`src/rtl/ddr_read_arbiter.sv`:
```
// Round-robin arbiter that turns four pod read bursts into DDR address beats
// and routes the fixed-latency read data back to the requesting pod.
module ddr_read_arbiter #(
  parameter int unsigned ADDR_W     = 14,
  parameter int unsigned OFFCHIP_DW = 512,
  parameter int unsigned LEN_W      = 8,
  parameter int unsigned RD_LAT     = 12
) (
  input  logic                    clk,
  input  logic                    rst,
  input  logic [3:0]              req_valid,
  input  logic [4*ADDR_W-1:0]     req_addr,
  input  logic [4*LEN_W-1:0]      req_len,
  output logic [3:0]              req_ready,
  output logic [ADDR_W-1:0]       ddr_raddr,
  output logic                    ddr_raddr_valid,
  input  logic [OFFCHIP_DW-1:0]   ddr_rdata,
  output logic [3:0]              rsp_valid,
  output logic [3:0]              rsp_last,
  output logic [OFFCHIP_DW-1:0]   rsp_data,
  output logic                    busy
);

  typedef enum logic {IDLE, ISSUE} state_e;

  state_e              state_q, state_d;
  logic [1:0]          last_grant_q, last_grant_d;
  logic [1:0]          pod_q, pod_d;
  logic [ADDR_W-1:0]   addr_q, addr_d;
  logic [LEN_W-1:0]    len_q, len_d;
  logic [LEN_W-1:0]    cnt_q, cnt_d;

  logic [RD_LAT-1:0]   pvld_q, pvld_d;
  logic [RD_LAT-1:0]   plast_q, plast_d;
  logic [1:0]          pid_q [RD_LAT];
  logic [1:0]          pid_d [RD_LAT];

  logic                grant_vld;
  logic [1:0]          grant_idx;
  logic                issue_c;
  logic                issue_last_c;

  // Round-robin search starting one past the last granted pod
  always_comb begin
    grant_vld = 1'b0;
    grant_idx = last_grant_q;
    for (int unsigned i = 1; i <= 4; i++) begin
      logic [1:0] cand;
      cand = 2'(last_grant_q + 2'(i));
      if (!grant_vld && req_valid[cand]) begin
        grant_vld = 1'b1;
        grant_idx = cand;
      end
    end
  end

  // Next-state and request-accept logic
  always_comb begin
    state_d      = state_q;
    last_grant_d = last_grant_q;
    pod_d        = pod_q;
    addr_d       = addr_q;
    len_d        = len_q;
    cnt_d        = cnt_q;
    req_ready    = 4'b0000;
    issue_c      = 1'b0;
    issue_last_c = 1'b0;
    case (state_q)
      IDLE: begin
        if (grant_vld && !rst) begin
          req_ready[grant_idx] = 1'b1;
          last_grant_d = grant_idx;
          pod_d        = grant_idx;
          addr_d       = req_addr[32'(grant_idx)*ADDR_W +: ADDR_W];
          len_d        = req_len[32'(grant_idx)*LEN_W +: LEN_W];
          cnt_d        = '0;
          state_d      = ISSUE;
        end
      end
      ISSUE: begin
        issue_c      = !rst;
        issue_last_c = (cnt_q == len_q);
        // Counter stops at len so a full-range length never overflows
        if (cnt_q == len_q) begin
          state_d = IDLE;
        end else begin
          cnt_d  = cnt_q + LEN_W'(1);
          addr_d = addr_q + ADDR_W'(1);
        end
      end
      default: state_d = IDLE;
    endcase
  end

  // Shift pipeline tracking each issued beat until its data returns
  always_comb begin
    pvld_d   = pvld_q;
    plast_d  = plast_q;
    pid_d    = pid_q;
    pvld_d[0]  = issue_c;
    plast_d[0] = issue_c && issue_last_c;
    pid_d[0]   = pod_q;
    for (int unsigned i = 1; i < RD_LAT; i++) begin
      pvld_d[i]  = pvld_q[i-1];
      plast_d[i] = plast_q[i-1];
      pid_d[i]   = pid_q[i-1];
    end
  end

  // State and pipeline registers
  always_ff @(posedge clk) begin
    if (rst) begin
      state_q      <= IDLE;
      last_grant_q <= 2'd3;
      pod_q        <= 2'd0;
      addr_q       <= '0;
      len_q        <= '0;
      cnt_q        <= '0;
      pvld_q       <= '0;
      plast_q      <= '0;
      for (int unsigned i = 0; i < RD_LAT; i++) pid_q[i] <= 2'd0;
    end else begin
      state_q      <= state_d;
      last_grant_q <= last_grant_d;
      pod_q        <= pod_d;
      addr_q       <= addr_d;
      len_q        <= len_d;
      cnt_q        <= cnt_d;
      pvld_q       <= pvld_d;
      plast_q      <= plast_d;
      pid_q        <= pid_d;
    end
  end

  // Output decode; everything is held quiet while rst is high
  always_comb begin
    rsp_valid = 4'b0000;
    rsp_last  = 4'b0000;
    if (!rst && pvld_q[RD_LAT-1]) begin
      rsp_valid[pid_q[RD_LAT-1]] = 1'b1;
      rsp_last[pid_q[RD_LAT-1]]  = plast_q[RD_LAT-1];
    end
    ddr_raddr_valid = issue_c;
    ddr_raddr       = issue_c ? addr_q : '0;
    rsp_data        = ddr_rdata;
    busy            = !rst && ((state_q == ISSUE) || (|pvld_q));
  end

endmodule

```
`config.mk`:
```
export PLATFORM = ihp-sg13g2
export DESIGN_NAME = ddr_read_arbiter
export DESIGN_NICKNAME = d
export VERILOG_FILES = /design/src/rtl/ddr_read_arbiter.sv
export SDC_FILE = /design/constraint.sdc
export NUM_CORES = 1
export LEC_CHECK = 0
export BUFFER_PORTS_ARGS = -buffer_cell sg13g2_buf_2
export CORE_AREA = 18 18 374 377
export CTS_CLUSTER_DIAMETER = 80
export DETAILED_ROUTE_END_ITERATION = 10
export DIE_AREA = 0 0 392 395
export MAX_ROUTING_LAYER = Metal4
export PLACE_DENSITY = 0.39
export SETUP_SLACK_MARGIN = 0.3
export SLEW_MARGIN = 0
export SYNTH_ARGS = -nofsm -noshare
export SYNTH_HDL_FRONTEND = slang
export SYNTH_SLANG_ARGS = --single-unit
export TNS_END_PERCENT = 30
```
`constraint.sdc`:
```
create_clock -name clk -period 1.9 [get_ports clk]
set_clock_uncertainty 0.15 [all_clocks]
set_input_delay 0.38 -clock clk [delete_from_list [all_inputs] [get_ports clk]]
set_output_delay 0.38 -clock clk [all_outputs]
set_load 0.02 [all_outputs]
```
* Yosys cells after proc, flatten, opt, wreduce, memory -nomap -nowiden
Cells that the tools add are included.
** Cells by class
- Add/sub/neg operators :: 5
- Multipliers :: 1
- $lt $le $gt $ge :: 8
- Eq/ne operators :: 3
- Shift-type cells :: 2
- Muxes and demuxes :: 36
- Bitwise operators :: 2
- Reduce and logical (&&, ||, !) cells :: 17
** Operators with widths (number)
- $shiftx A56 B7 Y14 :: 1
- $mux W14 :: 3
- $shiftx A32 B6 Y8 :: 1
- $pmux W14 S2 :: 1
- $lt A2 B3 Y1 const B :: 6
- $mux W4 :: 4
- $mux W8 :: 2
- $pmux W8 S2 :: 1
- $add A14 B1 Y14 const B :: 1
- $mux W1 :: 14
- $reduce_or A12 Y1 :: 1
- $logic_and A1 B1 Y1 :: 9
- $add A8 B1 Y8 const B :: 1
- $bmux W1 S2 :: 4
- $eq A8 B8 Y1 :: 1
- $mux W2 :: 4
- $mul A2 B3 Y5 const B :: 1
- $add A2 B2 Y2 const B :: 2
- $and A4 B4 Y4 :: 1
- $demux W1 S2 :: 2
- $ge A2 B1 Y1 const B :: 2
- $logic_not A1 Y1 :: 4
- $ne A2 B2 Y1 const B :: 2
- $reduce_and A2 Y1 :: 2
- 4 further kinds :: 4
** Word-level totals
- Bits in registers :: 83
- Input port bits :: 606

* Logic depth before layout (Yosys ltp)
Gate-level depths: netlist of the first run.
- Depth in word-level cells :: 19
- Gate-level depth with buffers :: 9
- Mapped depth without buffers :: 6

* Worst setup path before layout of the first run
Ideal clock, no wire load.
- Kind :: input to output
- From :: input rst
- To :: output req_ready[2]
- Arrival time :: 1.215 ns
- Slack :: 0.155 ns
- Stages on the path :: 7
- Buffers on the path :: 3
- Cells stage by stage :: buf_1 inv_1 a21o_1 buf_4 nand2_2 buf_1 nor3_1
** On the way
- Cells in the longest elaborated chain, start to end :: 4
** RTL lines
- from (decl) :: line 10 : input logic rst,
- $logic_not A1 Y1 :: line 70 : if (grant_vld && !rst) begin
- $logic_and A1 B1 Y1 :: line 70
- $mux W4 :: line 70
- $mux W4 :: line 68 : case (state_q)
- to (decl) :: line 14 : output logic [3:0] req_ready,
No other way between the ends.

* Worst setup path in the final report of the first run
- From :: input req_valid[0]
- To :: output req_ready[3]
** On the way
- Cells in the longest elaborated chain, start to end :: 18
** RTL lines
- from (decl) :: line 11 : input logic [3:0] req_valid,
- $bmux W1 S2 :: line 50 : if (!grant_vld && req_valid[cand]) begin
- $mux W1 (implied by the code) :: line 50
- $mux W1 :: line 50
- $logic_not A1 Y1 :: line 50
- $logic_and A1 B1 Y1 :: line 50
- $mux W1 :: line 50
- $logic_not A1 Y1 :: line 50
- $logic_and A1 B1 Y1 :: line 50
- [... 2 more ...]
- $logic_and A1 B1 Y1 :: line 50
- $mux W2 :: line 50
- $lt A2 B3 Y1 (implied by the code) or $ge A2 B1 Y1 (tied branches) :: line 71 : req_ready[grant_idx] = 1'b1;
- $logic_and A1 B1 Y1 (implied by the code) :: line 71
- $mux W1 (implied by the code) :: line 71
- $demux W1 S2 :: line 71
- $mux W4 * :: line 70
- $mux W4 * :: line 68
Every way passes the cells marked *; elsewhere a longest branch is shown, timed or not. The select of a mux whose other input is x is not followed.

==> metrics.txt, run 1 <==
Hold WC Path Type=reg -> reg; clk slew on worst S/H paths=0.02 ns; max-fanout violation count=1; CTS Buffer Depth=2; Setup crit end kind=primary output; final worst-path cycle share=89.29%; post-synthesis mux area share=7.460%; status=finished, violations left; Clk pwr share=33.0%; Place WS=0.06319 ns; CTS Buf Count=17; R2R Setup Slk=0.35 ns; TritonRoute pass-1 iters=6; fraction of synthesized cell area in xor and xnor cells=2.023%; GPL Wtd Cong=0.7050; fmax=589.5 MHz; R2R cell count=9; Post-Syn Instances=923; simple-gate share of the synthesized area=15.28%; post-synthesis area per instance=12.44 um^2; Metal3 Wirelength=50660 um; num rows=94; post-layout util=8.630%; r2r endpoint=addr_q[4]; crit-path cells=buf_8 -> nand2b_1 -> a21o_1 -> nand3_1 -> buf_4 -> and2_2 -> nor2b_2 -> buf_8; fraction of layout cells with a size suffix above 1=27.34%; drt wl/cell=134.4 um; CP arrival=1.17 ns; worst r2r src=last_grant_q[1]; post-synth top area share=35.42%; combinational power share=21.4%; # fillers=9596; CP Max Fanout=5; die area=154800 um^2; power density cells=532.0 nW/um^2; combinational family with the most area after synthesis=buffers and inverters; Hold Crit Depth=1; largest net degree at the start of global routing=17; sequential element share of the synthesized area=35.42%; Inserted Diodes=0; Overflow after GRT=0; cell mode on critical path=buf_8; vias=4653; CTS Hold Bufs=0; Max Cap Viol=0; Sw Ratio=21.36%; Final Max Slew Viols=0; final worst setup slack=0.2036 ns; Ys Warns=1; Crit path max-delay family=simple AND/OR/NAND/NOR gates; post-DP HPWL=79330 um; initial antenna violation count=0; Slew HR=88.55%; Slowest cell on crit path=and2_2; Final ANT Viol Nets=0; Netlist cell types=36; largest cells by area after synthesis=dfrbpq_1, buf_1, mux4_1; Die H=395 um; Hold Startpoint=pid_d[15]; first-pass GRT wire length=104500 um; Internal Power=0.004555 W; hold violation count in the final report=0; top sig layer=Metal4; Metal2 wire length=26640 um; Synth Cell Area=11480 um^2; Sw Pwr=0.001239 W; Hold Path Sink=pid_d[13]; CTS sink count=83; DRT iter0 DRCs=247; clk root buf=buf_16; Tap Count=0; maximum vdd drop=3804 uV; Residual DRC=0; Buf+Inv Stages, Crit Path=3; initial core utilization=9.083%; DRT Wirelength=91910 um; GRT Overall Usage=10.28%; CTS tree=built; Seq. cell area=4072 um^2; worst slew pin tran=0.2870 ns; Port Buffers=121; compound-cell area share of the yosys netlist=4.188%; vias per std cell=6.803; crit path kind=in -> out; Area Growth Syn to Fin=-4.994%; fin crit period=1.696 ns; startpoint types=primary input; Synth area leader=dfrbpq_1; vias in the first global route=5017; nets=1279; core area=126400 um^2; Leak=7244 nW; CP Data Required Time=1.37 ns; Setup Viol. Count Final=0; clock latency on the worst-skew pair=0.22 ns; RSZ-0062 raised after global routing=yes; multi-input logic area=3397 um^2; Seq pwr share=45.6%; failing checks=fanout limit; Die X=392 um; Metal4 wire len=14610 um; Synth Register Bits=83; Critical Path Max Stage Delay=0.14 ns; H-tree levels=4; Sum Neg Setup Slack=0 ns; IO Pins=1146
## repair_timing
item / 4_1_cts / 5_1_grt
setup buffers: 10 / 10
gates cloned: 0 / 0
gates resized for setup: 36 / 13
pin swaps: 11 / 8
setup endpoints to repair: 47 / 56
## kinds of logic after synthesis
| family | after synthesis |
|---|---|
| AOI/OAI and AO/OA | 49 |
| other | 1 |
| muxes | 24 |
| xor gates and xnor gates | 16 |
| and+or+nand+nor | 197 |
| buffers and inverters | 553 |
| DFF | 83 |
## cells in the final DEF, fill, tap and decap left out, types with 15 or more instances in the layout
cell      synthesis  layout
buf_2             4     121
tiehi             1      83
dfrbpq_1         83      80
nor2b_1          49      47
buf_1           528      46
nor2_1           38      34
inv_1            13      25
nand2_1          27      25
o21ai_1          24      24
nor3_1           25      22
mux4_1           21      21
buf_16            0      19
a21oi_1          16      15
## synthesized netlist by cell type, drive strengths merged
| cell | count |
|---|---|
| buf | 540 |
| dfrbpq | 83 |
| nor2b | 49 |
| nor2 | 40 |
| nand2 | 28 |
| nor3 | 27 |
| o21ai | 24 |
| mux4 | 21 |
| a21oi | 16 |
| and2 | 16 |
| inv | 13 |
| nand4 | 10 |
| xnor2 | 10 |
| nor4 | 7 |
| nand3 | 6 |
| xor2 | 6 |
| a21o | 5 |
| nand2b | 5 |
| a221oi | 3 |
| and3 | 3 |
| mux2 | 3 |
| or3 | 2 |
| a22oi | 1 |
| and4 | 1 |
| nand3b | 1 |
| or2 | 1 |
| or4 | 1 |
| tiehi | 1 |
## metrics by stage
stage                     hold slack, ns  power, W  instance area (um^2)  instances
after CTS                        0.06626  0.005825                 10740        674
after global placement           0.09788  0.003774                  9567        634
after floorplan                  0.09636  0.003949                 12110       1005
final                            0.09560  0.005802                 10910        684
after detailed placement         0.09890  0.003783                  9567        634
after global routing             0.07659  0.006083                 10910        684
## area by class of cell
class / instances / share of cell area (%)
clock buffer: 17 / 7.070
tie: 83 / 5.523
sequential: 83 / 37.33
inverter: 13 / 0.6654
multi-input combinational: 286 / 31.14
clock inverter: 13 / 0.6488
timing repair buffer: 189 / 17.62
## power groups by stage
stage / clock network (W) / logic [W] / registers, W
2_1_floorplan: 0 / 0.00132 / 0.00263
3_3_place_gp: 0 / 0.00111 / 0.00266
3_5_place_dp: 0 / 0.00112 / 0.00267
4_1_cts: 0.00196 / 0.00121 / 0.00265
5_1_grt: 0.00203 / 0.00139 / 0.00266
6_report: 0.00191 / 0.00124 / 0.00265
## metal layers
layer,global-route usage [%],vias to the layer above
Metal1,-,1963
Metal2,9.374,2290
Metal3,14.61,400
Metal4,5.722,0
Metal5,-,-
## sequential cells by signal, indices dropped and copies added, names as in the netlist, 8 cells and up
| signal | cells |
|---|---|
| addr_q | 14 |
| cnt_q | 8 |
| len_q | 8 |
| pid_d | 22 |
| plast_q | 12 |
| pvld_q | 12 |
## how the worst max path moves through the flow
stage	start	endpoint	slack (ns)	cells past startpoint
finish	req_valid[0]	req_ready[3]	0.20	8
global route	last_grant_q[1]	req_ready[2]	0.13	7
CTS	last_grant_q[1]	req_ready[3]	0.17	7
detailed placement	req_valid[0]	len_q[7]	0.06	9
global placement	req_valid[0]	len_q[4]	0.07	9
floorplan	req_valid[2]	req_ready[1]	0.27	6
(Power assumes the default switching activity.)
==> inputs of run 2 (changes only) <==
CORE_AREA = 18 18 372 375   (was 18 18 374 377)
DIE_AREA = 0 0 390 393   (was 0 0 392 395)
==> run 2 against run 1 <==
Compared with the run above:
- the flow still finishes with violations (fanout limit)
- die area fell by 1.0%
- combinational power is 6% lower
- global-route usage down 2.7 points
- flip-flop and latch count unchanged
- count of clock-buffer cells in the layout stayed put
- non-clock buffer count down 5
- first-iteration DRC count decreased by 12%
- power decreased by 1.5%
- sequential power hardly changed
- setup slack better by 0.0070 ns
- routed wire length down 27%
- largest cell class unchanged
- largest power group unchanged
- highest routed layer unchanged
==> metrics.txt, run 2 (synthesized netlist as in run 1, its figures left out) <==
status=finished, violations left (unchanged); failing checks=fanout limit (unchanged); initial antenna violation count=0 (unchanged); final worst setup slack=0.2106 ns (was 0.2036 ns); CP Max Fanout=5 (unchanged); Die X=390 um (was 392 um); Inserted Diodes=0 (unchanged); fraction of layout cells with a size suffix above 1=27.69% (was 27.34%); nets=1274 (was 1279); initial core utilization=9.133% (was 9.083%); Final Max Slew Viols=0 (unchanged); first-pass GRT wire length=80520 um (was 104500 um); drt wl/cell=99.37 um (was 134.4 um); Tot Pwr=0.005717 W (was 0.005802 W); combinational power share=20.3% (was 21.4%); CP arrival=1.16 ns (was 1.17 ns); core area=125700 um^2 (was 126400 um^2); # fillers=9549 (was 9596); vias=4390 (was 4653); num rows=94 (unchanged); multi-input logic area=3382 um^2 (was 3397 um^2); Place WS=0.03705 ns (was 0.06319 ns); Hold WC Path Type=reg -> reg (unchanged); Clk pwr share=33.4% (was 33.0%); Port Buffers=121 (unchanged); Sw Ratio=20.86% (was 21.36%); Max Cap Viol=0 (unchanged); power density cells=530.7 nW/um^2 (was 532.0 nW/um^2); maximum vdd drop=8856 uV (was 3804 uV); clock latency on the worst-skew pair=0.21 ns (was 0.22 ns); vias per std cell=6.465 (was 6.803); IO Pins=1146 (unchanged); placed cells=633 (was 634); CTS Hold Bufs=0 (unchanged); CTS tree=built (unchanged); post-layout util=8.570% (was 8.630%); RSZ-0062 raised after global routing=yes (unchanged); Sum Neg Setup Slack=0 ns (unchanged); worst r2r src=cnt_q[2] (was last_grant_q[1]); Seq. cell area=4072 um^2 (unchanged); r2r endpoint=addr_q[6] (was addr_q[4]); Setup Viol. Count Final=0 (unchanged); CTS Buf Count=17 (unchanged); max reg flops=22 (unchanged); CTS sink count=83 (unchanged); fin crit period=1.689 ns (was 1.696 ns); worst slew pin tran=0.2273 ns (was 0.2870 ns); DRT Wirelength=67470 um (was 91910 um); H-tree levels=4 (unchanged); GRT Overall Usage=7.601% (was 10.28%); largest net degree at the start of global routing=17 (unchanged); commonest non-fill, non-tap cell in the layout=buf_2 (unchanged); Leak=7210 nW (was 7244 nW); GPL Wtd Cong=0.6962 (was 0.7050); final worst-path cycle share=88.92% (was 89.29%); Internal Power=0.004517 W (was 0.004555 W); Residual DRC=0 (unchanged); Sw Pwr=0.001192 W (was 0.001239 W); Slew HR=90.94% (was 88.55%); Hold Startpoint=pid_d[9] (was pid_d[15]); crit path kind=in -> out (unchanged); Hold Crit Depth=1 (unchanged); clk root buf=buf_16 (unchanged); Seq pwr share=46.3% (was 45.6%); R2R cell count=8 (was 9); die area=153300 um^2 (was 154800 um^2); CTS Buffer Depth=2 (unchanged); post-DP HPWL=55990 um (was 79330 um); Overflow after GRT=0 (unchanged); TritonRoute pass-1 iters=4 (was 6); CP Data Required Time=1.37 ns (about the same); Tap Count=0 (unchanged); vias in the first global route=4920 (was 5017); DRT iter0 DRCs=218 (was 247); R2R Setup Slk=0.34 ns (was 0.35 ns); Hold Path Sink=pid_d[7] (was pid_d[13]); Area Growth Syn to Fin=-6.164% (was -4.994%); Setup crit end kind=primary output (unchanged); commonest non-fill, non-tap cells in the layout=buf_2, tiehi, dfrbpq_1 (unchanged); max-fanout violation count=1 (unchanged); clk slew on worst S/H paths=0.03 ns (was 0.02 ns); Die H=393 um (was 395 um); fmax=591.9 MHz (was 589.5 MHz); startpoint types=primary input (unchanged); hold violation count in the final report=0 (unchanged); Layout Cells excl Fill=679 (was 684); Final ANT Viol Nets=0 (unchanged)
[run 2: worst max path at each step]
stage	startpoint	end	slack [ns]
floorplan	req_valid[2]	req_ready[1]	0.27
global placement	req_valid[0]	addr_q[7]	0.03
detailed placement	req_valid[0]	addr_q[6]	0.04
CTS	last_grant_q[1]	req_ready[1]	0.12
global route	last_grant_q[1]	req_ready[0]	0.12
finish	req_valid[3]	req_ready[3]	0.21
[run 2: what timing repair did]
item | 4_1_cts | 5_1_grt
gates resized for setup | 16 | 23
setup buffers | 6 | 10
pin swaps | 3 | 12
gates cloned | 0 | 0
setup endpoints to repair | 52 | 56
[run 2: final cells by class]
cell class	instances	area share, %
clock buffers	17	7.158
clock inverters	13	0.6569
inverters	13	0.7074
multi-input cells	286	31.40
flip-flops and latches	83	37.80
tie cells	83	5.592
repair buffers	184	16.69
[run 2: power groups by stage]
stage               logic [W]  clock network [W]  registers (W)
floorplan             0.00132                  0        0.00263
global placement      0.00105                  0        0.00267
detailed placement    0.00105                  0        0.00267
CTS                   0.00110            0.00196        0.00265
global route          0.00126            0.00202        0.00266
finish                0.00116            0.00191        0.00265
[run 2: critical path, cell delays in order]
cell and delay (ns):
buf_2 0.08, nand2_1 0.08, a21o_1 0.13, nand3_1 0.05, buf_4 0.11, and2_2 0.12, nor2b_2 0.13, buf_8 0.09
[run 2: metal layers]
layer / GRT usage (%) / wire length (um) / up-vias
Metal3: 10.73 / 36170 / 323
Metal1: - / - / 1955
Metal5: - / 0 / -
Metal4: 3.872 / 9966 / 0
Metal2: 7.377 / 21330 / 2112
[run 2: through the flow]
step	hold WS, ns	cell area [um^2]
after floorplan	0.09636	12110
after global placement	0.09776	9575
after detailed placement	0.09776	9575
after CTS	0.09384	10560
after global routing	0.1053	10770
final	0.1041	10770
==> inputs of run 3 (changes only) <==
PLACE_DENSITY = 0.31   (was 0.39)
==> run 3 against run 2 <==
Compared with the run above:
- the flow still finishes with violations (fanout limit)
- cell count is 1.0% lower
- sequential share of layout area increased by 0.31 points
- critical path depth decreased by 1
- largest cell class unchanged
- first-iteration DRC count shrank 19%
- setup slack worse by 0.029 ns
- design area fell by 0.83%
- global-route usage down 0.071 points
- combinational power shrank 3%
- sequential power is essentially flat
- count of clock-buffer cells in the layout unchanged
- routed wire length is 1.8% lower
- worst hold slack got worse by 0.00097 ns
==> metrics.txt, run 3 (synthesized netlist as in run 1, its figures left out) <==
initial core utilization=9.133% (unchanged); Place WS=0.08248 ns (was 0.03705 ns); GPL Wtd Cong=0.6798 (was 0.6962); startpoint types=primary input (unchanged); Die H=393 um (unchanged); Overflow after GRT=0 (unchanged); max-fanout violation count=1 (unchanged); CTS Buf Count=17 (unchanged); DRT iter0 DRCs=177 (was 218); Placed Area=9633 um^2 (was 9575 um^2); nets=1267 (was 1274); Residual DRC=0 (unchanged); Sum Neg Setup Slack=0 ns (unchanged); Max Cap Viol=0 (unchanged); Hold Startpoint=plast_q[1] (was pid_d[9]); TritonRoute pass-1 iters=4 (unchanged); CP arrival=1.19 ns (was 1.16 ns); post-DP HPWL=54730 um (was 55990 um); Metal4 wire len=9852 um (was 9966 um); vias=4404 (was 4390); clk root buf=buf_16 (unchanged); Die X=390 um (unchanged); fin crit period=1.719 ns (was 1.689 ns); Metal2 wire length=18890 um (was 21330 um); Port Buffers=121 (unchanged); placed cells=637 (was 633); clk slew on worst S/H paths=0.02 ns (was 0.03 ns); Hold Path Sink=plast_q[2] (was pid_d[7]); CTS Buffer Depth=2 (unchanged); Area Growth Syn to Fin=-6.938% (was -6.164%); final cell area excluding filler cells=10680 um^2 (was 10770 um^2); Inserted Diodes=0 (unchanged); core area=125700 um^2 (unchanged); CP Data Required Time=1.37 ns (about the same); DRT Wirelength=66250 um (was 67470 um); worst slew pin tran=0.2636 ns (was 0.2273 ns); drt wl/cell=98.58 um (was 99.37 um); max reg flops=22 (unchanged); hold violation count in the final report=0 (unchanged); power density cells=534.2 nW/um^2 (was 530.7 nW/um^2); first-pass GRT wire length=78950 um (was 80520 um); final worst setup slack=0.1814 ns (was 0.2106 ns); fraction of layout cells with a size suffix above 1=26.93% (was 27.69%); Metal3 Wirelength=37510 um (was 36170 um); CP Max Fanout=5 (unchanged); Final Max Slew Viols=0 (unchanged); R2R cell count=9 (was 8); Setup Viol. Count Final=0 (unchanged); top sig layer=Metal4 (unchanged); largest net degree at the start of global routing=17 (unchanged); CTS tree=built (unchanged); commonest non-fill, non-tap cells in the layout=buf_2, tiehi, dfrbpq_1 (unchanged); num rows=94 (unchanged); Setup crit end kind=primary output (unchanged); post-layout util=8.499% (was 8.570%); die area=153300 um^2 (unchanged); Worst Setup SP=req_valid[3] (unchanged); clock latency on the worst-skew pair=0.23 ns (was 0.21 ns); vias per std cell=6.554 (was 6.465); H-tree levels=4 (unchanged); crit path kind=in -> out (unchanged); failing checks=fanout limit (unchanged); Layout Cells excl Fill=672 (was 679); Hold Crit Depth=1 (unchanged); RSZ-0062 raised after global routing=yes (unchanged); GRT Overall Usage=7.530% (was 7.601%); r2r endpoint=addr_q[13] (was addr_q[6]); commonest non-fill, non-tap cell in the layout=buf_2 (unchanged); fmax=581.9 MHz (was 591.9 MHz); CTS sink count=83 (unchanged); status=finished, violations left (unchanged); # fillers=9565 (was 9549); Final ANT Viol Nets=0 (unchanged); R2R Setup Slk=0.39 ns (was 0.34 ns); IO Pins=1146 (unchanged); maximum vdd drop=5437 uV (was 8856 uV); initial antenna violation count=0 (unchanged); worst r2r src=last_grant_q[1] (was cnt_q[2]); Hold WC Path Type=reg -> reg (unchanged); vias in the first global route=4956 (was 4920); Slew HR=89.49% (was 90.94%); Leak=7206 nW (was 7210 nW); Tap Count=0 (unchanged); final worst-path cycle share=90.45% (was 88.92%)
[run 3: area by class of cell]
type / instances / area, um^2 / share of cell area, %
inverter: 13 / 70.76 / 0.6624
sequential: 83 / 4072 / 38.11
timing repair buffer: 177 / 1700 / 15.91
tie: 83 / 602.4 / 5.639
clock inverter: 13 / 70.76 / 0.6624
clock buffer: 17 / 771.1 / 7.218
multi-input combinational: 286 / 3397 / 31.79
[run 3: where the power goes]
part | internal [W] | switching (W) | total (W)
clock | 0.00131 | 0.000618 | 0.00193
combinational | 0.000606 | 0.000517 | 0.00112
sequential | 0.00256 | 0.0000850 | 0.00265
total | 0.00448 | 0.00122 | 0.00571
[run 3: layer usage]
metal,GRT usage [%],vias up
Metal1,-,1943
Metal2,6.765,2121
Metal3,11.09,340
Metal4,3.804,0
Metal5,-,-
[run 3: through the flow]
step	power, W	hold WS, ns
after floorplan	0.003949	0.09636
after global placement	0.003751	0.09817
after detailed placement	0.003754	0.09890
after CTS	0.005772	0.08845
after global routing	0.005964	0.1050
final	0.005707	0.1031
[run 3: worst max-delay path by stage]
| stage | slack (ns) | endpoint |
|---|---|---|
| floorplan | 0.27 | req_ready[1] |
| global placement | 0.09 | req_ready[3] |
| detailed placement | 0.08 | addr_q[6] |
| CTS | 0.12 | req_ready[3] |
| global route | 0.07 | req_ready[3] |
| finish | 0.18 | req_ready[3] |
[run 3: worst max-delay path: stages]
cell and delay (ns):
buf_2 0.08, or4_1 0.25, a21oi_1 0.12, nor2_1 0.06, and2_2 0.12, nor2b_2 0.09, buf_2 0.09
[run 3: timing repair]
action,in CTS,in global routing
setup buffers,2,3
resized for setup,22,7
endpoints found under the hold margin,0,0
pin swaps,5,3
hold buffers,0,0
gates cloned,0,0
endpoints found under the setup margin,30,41
